===== config.mk =====
export PLATFORM = ihp-sg13g2
export DESIGN_NAME = mux_tree_pipe
export DESIGN_NICKNAME = d
export VERILOG_FILES = /design/src/rtl/mux_tree_pipe.sv
export SDC_FILE = /design/constraint.sdc
export NUM_CORES = 1
export LEC_CHECK = 0
export BUFFER_PORTS_ARGS = -buffer_cell sg13g2_buf_2
export CAP_MARGIN = 20
export CELL_PAD_IN_SITES_DETAIL_PLACEMENT = 0
export CELL_PAD_IN_SITES_GLOBAL_PLACEMENT = 1
export CORE_MARGIN = 24
export CORE_UTILIZATION = 44
export DETAILED_ROUTE_END_ITERATION = 8
export GPL_ROUTABILITY_DRIVEN = 0
export PLACE_DENSITY_LB_ADDON = 0.2
export SYNTH_ARGS = -nofsm -noshare
export SYNTH_HDL_FRONTEND = slang
export SYNTH_SLANG_ARGS = --single-unit

===== constraint.sdc =====
create_clock -name CLK -period 1.7 [get_ports CLK]
set_clock_uncertainty 0.1 [all_clocks]
set_input_delay 0.34 -clock CLK [delete_from_list [all_inputs] [get_ports CLK]]
set_output_delay 0.34 -clock CLK [all_outputs]
set_load 0.005 [all_outputs]

===== src/rtl/mux_tree_pipe.sv =====
// Pipelined 2**SEL_W : 1 multiplexer tree for the arbiter-PUF response path.
// The tree is built from 4:1 levels (the last level is 2:1 when SEL_W is odd),
// with one register stage per level and valid/ready flow control. A built-in
// scan sequencer sweeps inputs 0..N-1 so a whole response word can be read
// out without sequencing the select externally.
module mux_tree_pipe #(
  parameter int SEL_W  = 4,
  parameter int DATA_W = 1
) (
  input  logic                            CLK,
  input  logic                            RST,
  input  logic [(2**SEL_W)*DATA_W-1:0]    I,
  input  logic [SEL_W-1:0]                S,
  input  logic                            IN_VALID,
  output logic                            IN_READY,
  input  logic                            SCAN_START,
  output logic                            SCAN_BUSY,
  output logic [DATA_W-1:0]               O,
  output logic [SEL_W-1:0]                O_SEL,
  output logic                            O_VALID,
  input  logic                            O_READY
);

  localparam int N      = 2**SEL_W;
  localparam int LEVELS = (SEL_W + 1) / 2;

  localparam logic [0:0] IDLE = 1'b0;
  localparam logic [0:0] SCAN = 1'b1;

  // Reject unsupported geometries at elaboration time.
  if (SEL_W < 1 || SEL_W > 8 || DATA_W < 1) begin : g_bad_params
    $error("mux_tree_pipe: SEL_W must be 1..8 and DATA_W must be >= 1");
  end

  logic [0:0]       state;
  logic [SEL_W-1:0] cnt;
  logic             en;
  logic             accept;
  logic             issue;
  logic [SEL_W-1:0] issue_sel;

  // The whole pipeline moves together: it advances whenever the output
  // register is empty or being drained, so no item is ever dropped or repeated.
  assign en        = !O_VALID || O_READY;
  assign IN_READY  = en && (state == IDLE) && !SCAN_START;
  assign accept    = IN_VALID && IN_READY;
  assign issue     = accept || ((state == SCAN) && en);
  assign issue_sel = (state == SCAN) ? cnt : S;
  assign SCAN_BUSY = (state == SCAN);

  // Scan sequencer: issues selects 0..N-1 on every enabled cycle, then idles.
  // NOTE: sequential state is always written with <= so every flop samples
  // the pre-edge values of its neighbours, independent of statement order.
  always_ff @(posedge CLK) begin
    if (RST) begin
      state <= IDLE;
      cnt   <= '0;
    end else if (state == IDLE) begin
      if (SCAN_START) begin
        state <= SCAN;
        cnt   <= '0;
      end
    end else if (en) begin
      if (cnt == SEL_W'(N - 1)) begin
        state <= IDLE;
        cnt   <= '0;
      end else begin
        cnt <= cnt + 1'b1;
      end
    end
  end

  for (genvar j = 0; j < LEVELS; j++) begin : g_lvl
    localparam int IN_W  = SEL_W - 2*j;              // select bits still unresolved
    localparam int RB    = (IN_W >= 2) ? 2 : 1;      // bits resolved at this level
    localparam int IN_N  = 2**IN_W;
    localparam int OUT_N = 2**(IN_W - RB);

    logic [IN_N*DATA_W-1:0]  din;
    logic [SEL_W-1:0]        sel_in;
    logic                    vld_in;
    logic [OUT_N*DATA_W-1:0] dout_c;
    logic [OUT_N*DATA_W-1:0] dout_q;
    logic [SEL_W-1:0]        sel_q;
    logic                    vld_q;

    if (j == 0) begin : g_head
      // I is only looked at here, in the cycle the item enters the tree.
      assign din    = I;
      assign sel_in = issue_sel;
      assign vld_in = issue;
    end else begin : g_link
      assign din    = g_lvl[j-1].dout_q;
      assign sel_in = g_lvl[j-1].sel_q;
      assign vld_in = g_lvl[j-1].vld_q;
    end

    // One 2**RB:1 mux per output group, steered by this level's select bits.
    // NOTE: the default assignment first keeps this block purely combinational.
    always_comb begin
      dout_c = '0;
      for (int k = 0; k < OUT_N; k++) begin
        dout_c[k*DATA_W +: DATA_W] =
          din[(k*(2**RB) + int'(sel_in[2*j +: RB]))*DATA_W +: DATA_W];
      end
    end

    // Stage register: valid follows the pipeline; payload only loads with a
    // real item, so O/O_SEL keep the last delivered value across bubbles.
    // NOTE: the payload is reset too, because O and O_SEL must read zero
    // straight after reset rather than whatever the flops powered up with.
    always_ff @(posedge CLK) begin
      if (RST) begin
        vld_q  <= 1'b0;
        sel_q  <= '0;
        dout_q <= '0;
      end else if (en) begin
        vld_q <= vld_in;
        if (vld_in) begin
          sel_q  <= sel_in;
          dout_q <= dout_c;
        end
      end
    end
  end

  assign O       = g_lvl[LEVELS-1].dout_q;
  assign O_SEL   = g_lvl[LEVELS-1].sel_q;
  assign O_VALID = g_lvl[LEVELS-1].vld_q;

endmodule


===== ihp-sg13g2_excerpts/config.mk =====
# Excerpt of ihp-sg13g2/config.mk
# The design's config.mk overrides what is set with ?=.
export DONT_USE_CELLS += \
sg13g2_lgcp_1 \
sg13g2_sighold \
sg13g2_slgcp_1 \
sg13g2_dfrbp_2
export MIN_ROUTING_LAYER    ?= Metal2
export MAX_ROUTING_LAYER    ?= Metal5

===== ihp-sg13g2_excerpts/tech.lef =====
# Excerpt of ihp-sg13g2/lef/sg13g2_tech.lef
LAYER Metal2
  TYPE ROUTING ;
  DIRECTION VERTICAL ;
  PITCH 0.48 ;
  WIDTH 0.20 ;
END Metal2
LAYER Metal3
  TYPE ROUTING ;
  DIRECTION HORIZONTAL ;
  PITCH 0.42 ;
  WIDTH 0.20 ;
END Metal3
LAYER Metal4
  TYPE ROUTING ;
  DIRECTION VERTICAL ;
  PITCH 0.48 ;
  WIDTH 0.20 ;
END Metal4
LAYER Metal5
  TYPE ROUTING ;
  DIRECTION HORIZONTAL ;
  PITCH 0.42 ;
  WIDTH 0.20 ;
END Metal5
# Excerpt of ihp-sg13g2/lef/sg13g2_stdcell.lef
SITE CoreSite
  CLASS CORE ;
  SIZE 0.48 BY 3.78 ;
END CoreSite

===== ihp-sg13g2_excerpts/setRC.tcl =====
# Excerpt of ihp-sg13g2/setRC.tcl
# kohm/um and pF/um, for estimates until the routed wires are extracted.
set_layer_rc -layer Metal2 -resistance 2.53519E-03 -capacitance 1.69121E-04
set_layer_rc -layer Metal3 -resistance 1.54329E-03 -capacitance 1.82832E-04
set_layer_rc -layer Metal4 -resistance 6.31424E-04 -capacitance 1.66454E-04
set_layer_rc -layer Metal5 -resistance 6.84051E-04 -capacitance 8.57431E-05
set_wire_rc -signal -resistance 2.07259E-03 -capacitance 1.73072E-04
set_wire_rc -clock -resistance 2.48603E-03 -capacitance 1.44812E-04

===== ihp-sg13g2_excerpts/cells.lib =====
/* Parts of the Liberty data used for synthesis and timing (excerpt, values as in the source).
   Cells: for some kinds of gate, the type with the most total area after synthesis of run 1. It
   also covers part of the worst setup path after layout of run 1. Some of that path's arcs have
   their delay table, with only the index points near the path's slews and loads. Other cells,
   attributes and tables are omitted. */
/* ihp-sg13g2/lib/sg13g2_stdcell_typ_1p20V_25C.lib */
library (sg13g2_stdcell_typ_1p20V_25C) {
  delay_model : table_lookup;
  capacitive_load_unit (1,pf);
  leakage_power_unit : "1pW";
  time_unit : "1ns";
  voltage_unit : "1V";
  nom_temperature : 25;
  nom_voltage : 1.2;
  operating_conditions (sg13g2_stdcell_typ_1p20V_25C) {
    process : 1;
    temperature : 25;
    voltage : 1.2;
  }
  lu_table_template (TIMING_DELAY_7x7ds1) {
    variable_1 : input_net_transition;
    variable_2 : total_output_net_capacitance;
  }
  cell (sg13g2_and2_1) {
    area : 9.072;
    pin (X) {
      direction : "output";
      function : "(A*B)";
      timing () {
        related_pin : "B";
        timing_sense : positive_unate;
        timing_type : combinational;
        cell_rise (TIMING_DELAY_7x7ds1) {
          index_1 ("0.174, 0.3294, 0.6408");
          index_2 ("0.001, 0.0234");
          values ( \
            "0.12286, 0.19369", \
            "0.153264, 0.226618", \
            "0.194895, 0.275986" \
          );
        }
      }
    }
    pin (A) {
      direction : "input";
      capacitance : 0.00254256;
      rise_capacitance : 0.00254437;
      fall_capacitance : 0.00254074;
    }
    pin (B) {
      direction : "input";
      capacitance : 0.00253612;
      rise_capacitance : 0.0025895;
      fall_capacitance : 0.00248274;
    }
  }
  cell (sg13g2_buf_2) {
    area : 9.072;
    pin (X) {
      direction : "output";
      function : "A";
      timing () {
        related_pin : "A";
        timing_sense : positive_unate;
        timing_type : combinational;
        cell_rise (TIMING_DELAY_7x7ds1) {
          index_1 ("0.0186, 0.0966");
          index_2 ("0.001, 0.0468");
          values ( \
            "0.0560683, 0.126202", \
            "0.0935084, 0.164723" \
          );
        }
      }
    }
    pin (A) {
      direction : "input";
      capacitance : 0.00261926;
      rise_capacitance : 0.002663;
      fall_capacitance : 0.00257552;
    }
  }
  cell (sg13g2_dfrbpq_1) {
    area : 48.9888;
    cell_leakage_power : 510.516;
    pin (Q) {
      direction : "output";
      function : "IQ";
      timing () {
        related_pin : "CLK";
        timing_sense : non_unate;
        timing_type : rising_edge;
        cell_fall (TIMING_DELAY_7x7ds1) {
          index_1 ("0.0186, 0.0966");
          index_2 ("0.0234, 0.039");
          values ( \
            "0.209118, 0.243731", \
            "0.246853, 0.281603" \
          );
        }
      }
    }
    pin (CLK) {
      direction : "input";
      capacitance : 0.00276968;
      rise_capacitance : 0.00296935;
      fall_capacitance : 0.00253673;
    }
    pin (D) {
      direction : "input";
      capacitance : 0.00141962;
      rise_capacitance : 0.00140953;
      fall_capacitance : 0.00142972;
    }
    pin (RESET_B) {
      direction : "input";
      capacitance : 0.00508666;
      rise_capacitance : 0.00509659;
      fall_capacitance : 0.00507838;
    }
    ff (IQ,IQN) {
      clear : "RESET_B'";
      clocked_on : "CLK";
      next_state : "D";
    }
  }
  cell (sg13g2_mux4_1) {
    area : 38.1024;
    cell_leakage_power : 464.975;
    pin (X) {
      direction : "output";
      function : "(A0*(!S0*!S1))+(A1*(S0*!S1))+(A2*(!S0*S1))+(A3*(S0*S1))";
    }
    pin (A0) {
      direction : "input";
      capacitance : 0.0027824;
      rise_capacitance : 0.00282588;
      fall_capacitance : 0.00273892;
    }
    pin (A1) {
      direction : "input";
      capacitance : 0.00275974;
      rise_capacitance : 0.00280055;
      fall_capacitance : 0.00271894;
    }
    pin (A2) {
      direction : "input";
      capacitance : 0.00278105;
      rise_capacitance : 0.0028228;
      fall_capacitance : 0.0027393;
    }
    pin (A3) {
      direction : "input";
      capacitance : 0.00284281;
      rise_capacitance : 0.00288339;
      fall_capacitance : 0.00280222;
    }
    pin (S0) {
      direction : "input";
      capacitance : 0.00824878;
      rise_capacitance : 0.00983066;
      fall_capacitance : 0.0066669;
    }
    pin (S1) {
      direction : "input";
      capacitance : 0.00501805;
      rise_capacitance : 0.0050733;
      fall_capacitance : 0.0049628;
    }
  }
  cell (sg13g2_nand2_1) {
    area : 7.2576;
    cell_leakage_power : 81.2456;
    pin (Y) {
      direction : "output";
      function : "!(A*B)";
    }
    pin (A) {
      direction : "input";
      capacitance : 0.00288593;
      rise_capacitance : 0.00292764;
      fall_capacitance : 0.00284422;
    }
    pin (B) {
      direction : "input";
      capacitance : 0.00297812;
      rise_capacitance : 0.00309603;
      fall_capacitance : 0.0028602;
    }
  }
  cell (sg13g2_nor2_1) {
    area : 7.2576;
    pin (Y) {
      direction : "output";
      function : "!(A+B)";
      timing () {
        related_pin : "A";
        timing_sense : negative_unate;
        timing_type : combinational;
        cell_rise (TIMING_DELAY_7x7ds1) {
          index_1 ("0.0186, 0.0966, 0.174");
          index_2 ("0.0234, 0.039, 0.0648");
          values ( \
            "0.172917, 0.262696, 0.410879", \
            "0.20404, 0.294121, 0.442904", \
            "0.231196, 0.322426, 0.471306" \
          );
        }
      }
    }
    pin (A) {
      direction : "input";
      capacitance : 0.00304068;
      rise_capacitance : 0.00301218;
      fall_capacitance : 0.00306918;
    }
    pin (B) {
      direction : "input";
      capacitance : 0.00291906;
      rise_capacitance : 0.00299277;
      fall_capacitance : 0.00284534;
    }
  }
}

After elaboration in Yosys (flattened, before gate mapping)
Cells that the tools add are included.
Word-level totals
  bits in registers: 20
  logic and storage cells: 41
Cells by class
  eq/ne operators: 2
  add/subtract/negate cells: 4
  shift-type cells: 5
  reductions and logical operators: 12
  bitwise operators: 1
  muxes and demuxes: 9
Operators with widths (number)
  indexed part select 16 x 6 -> 1 bit: 2
  2-to-1 mux 4 bit: 5
  indexed part select 16 x 3 -> 1 bit: 1
  indexed part select 16 x 5 -> 1 bit: 1
  adder 4 x 2 -> 5 bit (first input constant): 2
  AND reduction 2 bit: 3
  adder 3 x 2 -> 4 bit (first input constant): 1
  adder 4 x 1 -> 4 bit (second input constant): 1
  equality test 4 bit (second input constant): 1
  logical AND 1 bit: 4
  2-to-1 mux 1 bit: 4
  indexed part select 4 x 3 -> 1 bit: 1
  logical NOT 1 bit: 2
  logical OR 1 bit: 2
  inequality test 2 x 1 -> 1 bit (second input constant): 1
  nonzero test 2 bit: 1
  NOT 1 bit: 1

Logic depth before layout (Yosys ltp)
Gate-level depths: netlist of run 1.
  word-level depth: 7
  gate-level depth with buffers: 6
  gate-level depth less buffers: 4

Least setup slack after synthesis of run 1
OpenSTA, ideal clock, no wires.
  kind: input-to-output
  start: input port O_READY
  end: output port IN_READY
  cell stages on the path: 3
  path buffers: 1
  slack: 591 ps
  arrival time: 669 ps
  cell sequence: nand2b_1 buf_2 and2_1
Between the ends
  cells in the longest elaborated chain, start to end: 3
RTL lines
  start, declared: line 21  | input logic O_READY
  logical OR 1 bit: line 44  | assign en = !O_VALID || O_READY;
  logical AND 1 bit (2 in a row): line 45  | assign IN_READY = en && (state == IDLE) && !SCAN_START;
  end, declared: line 15  | output logic IN_READY,
Every way passes these cells.

Worst setup path after layout of run 1
  start: register state, in the netlist SCAN_BUSY
  end: output port IN_READY
Between the ends
  cells in the longest elaborated chain, start to end: 3
RTL lines
  start, declared: line 35  | logic [0:0] state;
  start signal, assigned: line 56  | state <= IDLE;
  start signal, assigned: line 60  | state <= SCAN;
  start signal, assigned: line 65  | state <= IDLE;
  NOT 1 bit
  logical AND 1 bit (2 in a row): line 45
Every way passes these cells.

The excerpt's cells in the synthesized netlist of run 1
Cells by type
  dfrbpq_1: number 20, total area 979.8 um^2
  mux4_1: number 5, total area 190.5 um^2
  nand2_1: number 18, total area 130.6 um^2
  nor2_1: number 13, total area 94.3 um^2
  buf_2: number 2, total area 18.1 um^2
  and2_1: number 1, total area 9.1 um^2
  types not in the excerpt (20): number 54, total area 602.3 um^2
  total: number 113, total area 2024.8 um^2

Worst setup path after layout of run 1, arc by arc
With extracted wires. A load is pins plus wire; the timer also models wire resistance, so a delay can differ from the table's value at that load.
Start of the path
  kind: reg-to-output
  clock arrival at the launching flip-flop: 0.1906 ns
Arcs
  dfrbpq_1: pins CLK to Q, edges rise to fall, input wire delay 0.0000 ns, input slew 0.0603 ns, output load 0.0292 pF, arc delay 0.2419 ns
  nor2_1: pins A to Y, edges fall to rise, input wire delay 0.0003 ns, input slew 0.0949 ns, output load 0.0263 pF, arc delay 0.2201 ns
  and2_1: pins B to X, edges rise to rise, input wire delay 0.0002 ns, input slew 0.2282 ns, output load 0.0047 pF, arc delay 0.1453 ns
  buf_2: pins A to X, edges rise to rise, input wire delay 0.0000 ns, input slew 0.0371 ns, output load 0.0079 pF, arc delay 0.0756 ns
End of the path
  arrival time: 0.8740 ns
  required time: 1.2600 ns
  slack: 0.3860 ns

==> metrics.cfg, run 1 <==
[outcome]
outcome=completed

[final_layout]
diodes=0
fin_nets=195
drive_above_1_share_pct=26.2
area_growth_pct=20.2
finalInstanceArea_sq_um=2430
fin_util_pct=55.9

[route]
routed-wl-metal4_um=50
wl_metal2_um=1950
dr_wl_metal3_um=1800
vias=916
avgRoutedWirePerCell_um=22.6
route.antenna.remaining_nets=0
avgViaCountPerCell=5.45
drt-total-wl_um=3800
drtIter0Drc=61
drc=0
firstDrtPassIters=4

[floorplanning]
dieArea_sq_um=13400
fp-row-count=17
start_util_pct=46.6
ios=33
die_x_um=116
dieHeight_um=116
core_sq_um=4350
n_tap_cell=0

[logic_synthesis]
synth_area_per_cell_sq_um=17.9
ys.flop_type=dfrbpq_1
syn_area_sq_um=2020
ys_seq_area_share_pct=48.4
synth_top_area_share_pct=48.4
yosysUniqueCellTypes=26
yosys_warnings=1
synth_area_leaders=dfrbpq_1 48%, mux4_1 9.4%, nand2_1 6.5%
yosys.area.top_type=dfrbpq_1
synth_most_common_cell=dfrbpq_1
synthTopCellsByCount=20 x dfrbpq_1, 18 x nand2_1, 13 x nor2_1
ys_ff_latch=20
postSynthCellCount=113

[pwr]
power.density_nw_per_um2=394
ir_worst_vdd_uv=3090
leakagePower_nw=129

[critical_path]
endpoint_kind=output port
worstPathMaxFanout=6
arrival_ns=0.87
critPathRequiredTime_ns=1.26
startpoint_type=flip-flop
worstSetupPathType=flip-flop to output port

[global_route]
gr-total-overflow=0
grt_max_degree=9
grtUsageTotal_pct=4.16
grt_first_pass_wirelength_um=6120
antenna_found_initial=0
grt_pass1_vias=998

[cts]
clk_pin_slew_ns=0.06
cts_sinks=20
max-clock-path-buffers=2
ctsHoldBuffers=0
root_buffer=buf_2
htreeDepth=2
ctsResizeCount=0
cts_setup_buffers=0
cts_tree=built
insertion_delay_ns=0.19
cts_buffers=5

[timing]
tns_ns=0
period_share_pct=77.3
min_period_ns=1.31
drv_fanout=0
final-setup-viol-count=0
fmax_mhz=761
rsz0062_at_grt=false
slew_viol_final=0
hold_viol=0
final.hold.worst_slack_ns=0.209
worstMarginPinSlew_ns=0.228
max-slew-margin-rel_pct=90.9

[place]
io_buffers=32
dp_hpwl_um=3100
placed_area_sq_um=2390

[job]
drv_cap=0

[hold_path]
hp-class=flip-flop to flip-flop

## per-stage QoR
stage | power [mW] | cells | setup slack, ns
after CTS | 0.967 | 168 | 0.360
after detailed placement | 0.813 | 163 | 0.432
after global routing | 0.998 | 168 | 0.268
after global placement | 0.811 | 163 | 0.440
after floorplan | 0.780 | 132 | 0.591
final | 0.960 | 168 | 0.386
## power breakdown
group          total [mW]  switching (mW)  internal [mW]
registers           0.683          0.0152          0.667
logic               0.119          0.0551         0.0640
clock network       0.158          0.0992         0.0586
## layer usage
| metal | GRT usage (%) | share of wire (%) |
|---|---|---|
| Metal2 | 9.98 | 51 |
| Metal4 | 0 | 1.3 |
| Metal3 | 7.00 | 47 |
| Metal5 | 0 | 0 |
## cell type report
type / count / area [sq um]
inverter: 5 / 27.2
tie: 20 / 145
fill: 247 / 1920
sequential: 20 / 980
clock buffer: 5 / 45.4
timing repair buffer: 37 / 327
multi-input combinational: 81 / 909
## final timing paths
path | endpoint | depth (start not counted) | slack [ns] | start
worst max register to register | g_lvl[0].dout_q[2]$_SDFFE_PP0P_ | 5 | 0.52 | SCAN_BUSY$_SDFF_PP0_
worst min-delay path | O_SEL[3]$_SDFFE_PP0P_ | 2 | 0.21 | O_SEL[3]$_SDFFE_PP0P_
worst max-delay path | IN_READY | 3 | 0.39 | SCAN_BUSY$_SDFF_PP0_
worst min register to register | O_SEL[3]$_SDFFE_PP0P_ | 2 | 0.21 | O_SEL[3]$_SDFFE_PP0P_
## critical path, stage by stage (launching register included)
cell and delay (ns):
dfrbpq_1 0.24, nor2_1 0.22, and2_1 0.15, buf_2 0.08
## layout by cell type (no fill, tap or decap), types with 5 or more instances in the layout
cell type and instances:
nand3_1 6, buf_1 5, a21oi_2 5, nor2_1 13, nor3_1 6, buf_2 37
nand2_1 18, a21oi_1 9, mux4_1 5, tiehi 20, inv_1 5, dfrbpq_1 20
## flip-flops by register name, indices dropped and copies added (netlist names)
| signal | count |
|---|---|
| SCAN_BUSY | 1 |
| g_lvl.vld_q | 1 |
| g_lvl.dout_q | 4 |
| O_SEL | 4 |
| cnt | 4 |
| O_VALID | 1 |
| g_lvl.sel_q | 4 |
| O | 1 |
## kinds of logic after synthesis
| family | after synthesis | synth area share, % |
|---|---|---|
| and+or+nand+nor | 53 | 21.5 |
| buffers and inverters | 11 | 6.36 |
| muxes | 8 | 12.3 |
| AOI/OAI and AO/OA | 20 | 11.1 |
| DFF | 20 | 48.4 |
| other | 1 | 0.358 |
No activity file was read; power rests on OpenSTA's default activity.
==> inputs of run 2 (changes only) <==
--- a/config.mk
+++ b/config.mk
@@ -10,7 +10,7 @@
 export CELL_PAD_IN_SITES_DETAIL_PLACEMENT = 0
 export CELL_PAD_IN_SITES_GLOBAL_PLACEMENT = 1
 export CORE_MARGIN = 24
-export CORE_UTILIZATION = 44
+export CORE_UTILIZATION = 38
 export DETAILED_ROUTE_END_ITERATION = 8
 export GPL_ROUTABILITY_DRIVEN = 0
 export PLACE_DENSITY_LB_ADDON = 0.2
==> constraint.sdc (replaced) <==
create_clock -name CLK -period 1.1 [get_ports CLK]
set_clock_uncertainty 0.1 [all_clocks]
set_input_delay 0.22 -clock CLK [delete_from_list [all_inputs] [get_ports CLK]]
set_output_delay 0.22 -clock CLK [all_outputs]
set_load 0.005 [all_outputs]
==> run 2 against run 1 <==
Net effect: global-route usage down 0.19 points; setup slack worse by 0.32 ns; register-to-register slack worse by 0.43 ns; count of clock-buffer cells in the layout unchanged; non-clock buffer count up 9; flip-flop and latch count unchanged; first-iteration DRC count down 18%; sequential power up 55%; via count up 4.9%; routed wire length up 2.8%; sequential share of layout area down 2.1 points.
==> metrics.cfg, run 2 (same netlist as run 1, synthesis figures left out) <==
[critical_path]
endpoint_kind=output port
r2r_slack_ns=0.09  ; -0.43 ns
endpoint=IN_READY
cp_num_buf_inv=2  ; +1
crit_chain=buf_4, nor2_2, and2_1, buf_2
rr_startpoint=SCAN_BUSY$_SDFF_PP0_
arrival_ns=0.71  ; -0.16 ns
worstPathMaxFanout=8  ; +2
worstSetupPathType=flip-flop to output port
worst_path_largest_cell_delay_ns=0.20  ; -0.04 ns
r2r_cells=5  ; unchanged
critical_path_depth=4  ; +1
startpoint_type=flip-flop
slowest_stage=dfrbpq_2
critPathRequiredTime_ns=0.78  ; -0.48 ns
path_delay_family=flip-flops
rr_endpoint=g_lvl[0].dout_q[3]$_SDFFE_PP0P_
startpoint=SCAN_BUSY$_SDFF_PP0_

[outcome]
outcome=completed

[final_layout]
nFillCells=290  ; +17%
final_cell_mix=32 x buf_2, 20 x tiehi, 19 x dfrbpq_1
diodes=0  ; unchanged
drive_above_1_share_pct=28.2  ; +2.1 points
final_common_cell=buf_2
multiInputGateArea_sq_um=913  ; +0.40%
area_growth_pct=26.9
final_cells=177  ; +5.4%
fin_util_pct=51.8  ; -4.2 points
fin_nets=204  ; +4.6%
regArea_sq_um=982  ; +0.19%

[pwr]
power_switching_uw=266  ; +57%
switching_share_pct=16.8  ; -0.86 points
internal-power_mw=1.32  ; +67%
power_frac_clock_pct=20.3  ; +3.8 points
combPwrFrac_pct=12.8  ; +0.4 points
p_total_mw=1.58  ; +65%
ir_worst_vdd_uv=3550  ; +15%
p_seq_share_pct=66.9  ; -4.2 points
leakagePower_nw=161  ; +25%
power.density_nw_per_um2=616  ; +56%

[place]
io_buffers=32  ; unchanged
dp_cells=171  ; +4.9%
dp_hpwl_um=3190  ; +3.1%

[route]
route.antenna.remaining_nets=0  ; unchanged
avgRoutedWirePerCell_um=22.1  ; -2.4%
drtIter0Drc=50  ; -18%
firstDrtPassIters=4  ; unchanged
avgViaCountPerCell=5.43  ; -0.42%
drt-total-wl_um=3910  ; +2.8%
drc=0  ; unchanged
vias=961  ; +4.9%

[timing]
final.hold.worst_slack_ns=0.116  ; -0.0928 ns
slew_viol_final=0  ; unchanged
hold_viol=0  ; unchanged
max-slew-margin-rel_pct=93.1  ; +2.2 points
rsz0062_at_grt=false
fmax_mhz=968
final-setup-viol-count=0  ; unchanged
period_share_pct=93.9
min_period_ns=1.03
worstMarginPinSlew_ns=0.173  ; -0.0550 ns
drv_fanout=0  ; unchanged
tns_ns=0  ; unchanged

[cts]
insertion_delay_ns=0.19  ; about the same
cts_tree=built
root_buffer=buf_4
ctsHoldBuffers=0  ; unchanged
cts_buffers=5  ; unchanged
cts_sinks=20  ; unchanged
max-clock-path-buffers=2  ; unchanged
htreeDepth=2  ; unchanged
clk_pin_slew_ns=0.04  ; -0.02 ns

[floorplanning]
dieHeight_um=121  ; +4.5%
start_util_pct=40.8  ; -5.8 points
n_tap_cell=0  ; unchanged
core_sq_um=4960  ; +14%
ios=33  ; unchanged
die_x_um=121  ; +4.5%
fp-row-count=18  ; +1
dieArea_sq_um=14600  ; +9.1%

[global_route]
grtUsageTotal_pct=3.97  ; -0.19 points
grt_max_degree=9  ; unchanged
use_metal4_pct=0.0326  ; +0.033 points
grt_first_pass_wirelength_um=6180  ; +1.0%
use_metal3_pct=7.07  ; +0.076 points
antenna_found_initial=0  ; unchanged
grt_pass1_vias=1045  ; +4.7%
use_metal2_pct=8.98  ; -1.0 points
gr-total-overflow=0  ; unchanged
busiest_layer=Metal2

[hold_path]
hp-class=primary input to flip-flop

[job]
drv_cap=0  ; unchanged

[run 2: repair_timing]
action,in CTS,in global routing
setup buffers,1,0
resized for setup,2,2
pin swaps,1,0
endpoints found under the setup margin,1,3
[run 2: area by class of cell]
| cell class | count | area share, % |
|---|---|---|
| timing repair buffer | 46 | 16.7 |
| inverter | 5 | 1.06 |
| tie | 20 | 5.65 |
| sequential | 20 | 38.2 |
| multi-input combinational | 81 | 35.5 |
| clock buffer | 5 | 2.82 |
[run 2: how the worst min path moves through the flow]
| stage | start | end | slack [ns] | cells past startpoint |
|---|---|---|---|---|
| 2_1_floorplan | g_lvl[0].sel_q[0]$_SDFFE_PP0P_ | O_SEL[0]$_SDFFE_PP0P_ | 0.18 | 2 |
| 3_3_place_gp | O_SEL[3]$_SDFFE_PP0P_ | O_SEL[3]$_SDFFE_PP0P_ | 0.19 | 2 |
| 3_5_place_dp | O_SEL[1]$_SDFFE_PP0P_ | O_SEL[1]$_SDFFE_PP0P_ | 0.19 | 2 |
| 4_1_cts | RST | cnt[0]$_SDFFE_PP0P_ | 0.11 | 2 |
| 5_1_grt | RST | cnt[0]$_SDFFE_PP0P_ | 0.11 | 2 |
| 6_report | RST | cnt[0]$_SDFFE_PP0P_ | 0.12 | 2 |
[run 2: through the flow]
stage	setup WS [ns]	instance area [sq um]
4_1_cts	0.0255	2560
3_3_place_gp	0.0348	2480
6_report	0.0674	2570
5_1_grt	0.00408	2570
2_1_floorplan	0.00354	2160
3_5_place_dp	0.0244	2480
[run 2: metal layers]
layer | routed length (um) | vias to the layer above
Metal1 | - | 525
Metal2 | 1860 | 421
Metal3 | 1980 | 15
Metal4 | 71 | 0
Metal5 | 0 | -
[run 2: worst reg2reg max path, stage by stage, from the launching register on]
cell and delay (ns):
dfrbpq_2 0.20, mux2_1 0.18, buf_8 0.09, mux4_1 0.19, nand2_1 0.07, a21oi_2 0.06
[run 2: power by group through the flow]
| stage | registers, mW | clock network [mW] | logic [mW] |
|---|---|---|---|
| finish | 1.06 | 0.322 | 0.203 |
| global route | 1.06 | 0.361 | 0.226 |
| CTS | 1.06 | 0.331 | 0.203 |
| detailed placement | 1.07 | 0 | 0.200 |
| global placement | 1.07 | 0 | 0.198 |
| floorplan | 1.07 | 0 | 0.140 |
==> inputs of run 3 (changes only) <==
--- a/config.mk
+++ b/config.mk
@@ -13,7 +13,7 @@
 export CORE_UTILIZATION = 38
 export DETAILED_ROUTE_END_ITERATION = 8
 export GPL_ROUTABILITY_DRIVEN = 0
-export PLACE_DENSITY_LB_ADDON = 0.2
+export PLACE_DENSITY_LB_ADDON = 0.1
 export SYNTH_ARGS = -nofsm -noshare
 export SYNTH_HDL_FRONTEND = slang
 export SYNTH_SLANG_ARGS = --single-unit
==> run 3 against run 2 <==
Net effect: worst hold slack about the same; clock power up 1%; via count down 2.7%; critical endpoint is now g_lvl[0].dout_q[2]$_SDFFE_PP0P_; largest cell class unchanged; largest power group unchanged; highest routed layer unchanged.
==> metrics.cfg, run 3 (same netlist as run 1, synthesis figures left out) <==
[route]
drt-total-wl_um=3850  ; -1.4%
avgViaCountPerCell=5.31  ; -2.2%
vias=935  ; -2.7%
drc=0  ; unchanged
route.antenna.remaining_nets=0  ; unchanged
firstDrtPassIters=4  ; unchanged
drtIter0Drc=49  ; -2.0%
avgRoutedWirePerCell_um=21.9  ; -0.85%

[cts]
insertion_delay_ns=0.19  ; about the same
max-clock-path-buffers=2  ; unchanged
root_buffer=buf_4
htreeDepth=2  ; unchanged
cts_sinks=20  ; unchanged
cts_tree=built
clk_pin_slew_ns=0.04  ; about the same
ctsHoldBuffers=0  ; unchanged
cts_buffers=5  ; unchanged

[place]
io_buffers=32  ; unchanged
dp_cells=170  ; -0.58%
dp_hpwl_um=3130  ; -1.9%

[critical_path]
r2r_slack_ns=0.07  ; -0.02 ns
endpoint_kind=flip-flop
arrival_ns=0.99  ; +0.28 ns
cp_num_buf_inv=0  ; -2
r2r_cells=4  ; -1
critPathRequiredTime_ns=1.06  ; +0.28 ns
worstSetupPathType=flip-flop to flip-flop
crit_chain=mux2_2, mux4_1, nand2_1, a21oi_2
rr_endpoint=g_lvl[0].dout_q[2]$_SDFFE_PP0P_
slowest_stage=mux2_2
worstPathMaxFanout=5  ; -3
startpoint_type=flip-flop
worst_path_largest_cell_delay_ns=0.24  ; +0.04 ns
rr_startpoint=SCAN_BUSY$_SDFF_PP0_
path_delay_family=multiplexers

[global_route]
grtUsageTotal_pct=4.01  ; +0.036 points
grt_first_pass_wirelength_um=6290  ; +1.7%
busiest_layer=Metal2
grt_pass1_vias=1031  ; -1.3%
antenna_found_initial=0  ; unchanged
use_metal4_pct=0  ; -0.033 points
gr-total-overflow=0  ; unchanged
use_metal3_pct=6.80  ; -0.27 points
grt_max_degree=9  ; unchanged
use_metal2_pct=9.53  ; +0.56 points

[floorplanning]
dieHeight_um=121  ; unchanged
core_sq_um=4960  ; unchanged
start_util_pct=40.8  ; unchanged
n_tap_cell=0  ; unchanged
die_x_um=121  ; unchanged
fp-row-count=18  ; unchanged
dieArea_sq_um=14600  ; unchanged
ios=33  ; unchanged

[timing]
final.hold.worst_slack_ns=0.116  ; +0.0000780 ns
fmax_mhz=972  ; +0.32%
slew_viol_final=0  ; unchanged
final-setup-viol-count=0  ; unchanged
max-slew-margin-rel_pct=93.1  ; about the same
period_share_pct=93.6  ; -0.30 points
worstMarginPinSlew_ns=0.172  ; -0.00102 ns
rsz0062_at_grt=false
drv_fanout=0  ; unchanged
min_period_ns=1.03  ; -0.00332 ns
hold_viol=0  ; unchanged

[final_layout]
fin_util_pct=51.6  ; -0.15 points
drive_above_1_share_pct=30.7  ; +2.4 points
final_common_cell=buf_2
area_growth_pct=26.5
fin_nets=203  ; -0.49%
diodes=0  ; unchanged
final_cell_mix=34 x buf_2, 20 x tiehi, 18 x dfrbpq_1, 18 x nand2_1, 12 x nor2_1
final_cells=176  ; -0.56%

[pwr]
ir_worst_vdd_uv=10900  ; +210%
leakagePower_nw=160  ; -0.83%
p_total_mw=1.59  ; +0.22%
power.density_nw_per_um2=620  ; +0.50%

[hold_path]
whs_path_depth=2  ; unchanged
hp-class=primary input to flip-flop
hold_start=RST
min_to=cnt[0]$_SDFFE_PP0P_

[outcome]
outcome=completed

[job]
drv_cap=0  ; unchanged

[run 3: cell count changes in the layout (fill, tap and decap cells not counted), sizes merged]
cell,before,now
buf,51,50
[run 3: cell type report]
cell class / instances / area (sq um)
clock buffer: 5 / 72.6
fill: 301 / 2400
inverter: 5 / 27.2
multi-input combinational: 81 / 922
sequential: 20 / 983
tie: 20 / 145
timing repair buffer: 45 / 412
[run 3: how the worst max path moves through the flow]
stage,slack (ns),endpoint,start,cells past startpoint
floorplan,0.004,g_lvl[0].dout_q[0]$_SDFFE_PP0P_,SCAN_BUSY$_SDFF_PP0_,6
global placement,0.008,g_lvl[0].dout_q[3]$_SDFFE_PP0P_,S[1],5
detailed placement,-0.04,g_lvl[0].dout_q[2]$_SDFFE_PP0P_,S[1],5
CTS,-0.004,IN_READY,O_VALID$_SDFFE_PP0P_,4
global route,0.005,IN_READY,O_VALID$_SDFFE_PP0P_,4
finish,0.07,g_lvl[0].dout_q[2]$_SDFFE_PP0P_,SCAN_BUSY$_SDFF_PP0_,4
[run 3: metrics by stage]
| stage | worst slack [ns] | area, sq um | setup TNS (ns) |
|---|---|---|---|
| after floorplan | 0.00354 | 2160 | 0 |
| after global placement | 0.00782 | 2460 | 0 |
| after detailed placement | -0.0375 | 2460 | -0.120 |
| after CTS | -0.00428 | 2550 | -0.00428 |
| after global routing | 0.00528 | 2560 | 0 |
| final | 0.0707 | 2560 | 0 |
[run 3: timing repair]
action	in CTS	in global routing
pin swaps	1	0
endpoints found under the setup margin	5	8
setup buffers	1	0
resized for setup	4	3
[run 3: power by group]
group	switching, mW	internal (mW)
sequential	0.0223	1.04
clock	0.159	0.167
combinational	0.0885	0.112
total	0.270	1.32
[run 3: per-layer routing]
layer | wire [um] | vias up
Metal3 | 1880 | 8
Metal5 | 0 | -
Metal1 | - | 525
Metal4 | 31 | 0
Metal2 | 1940 | 402
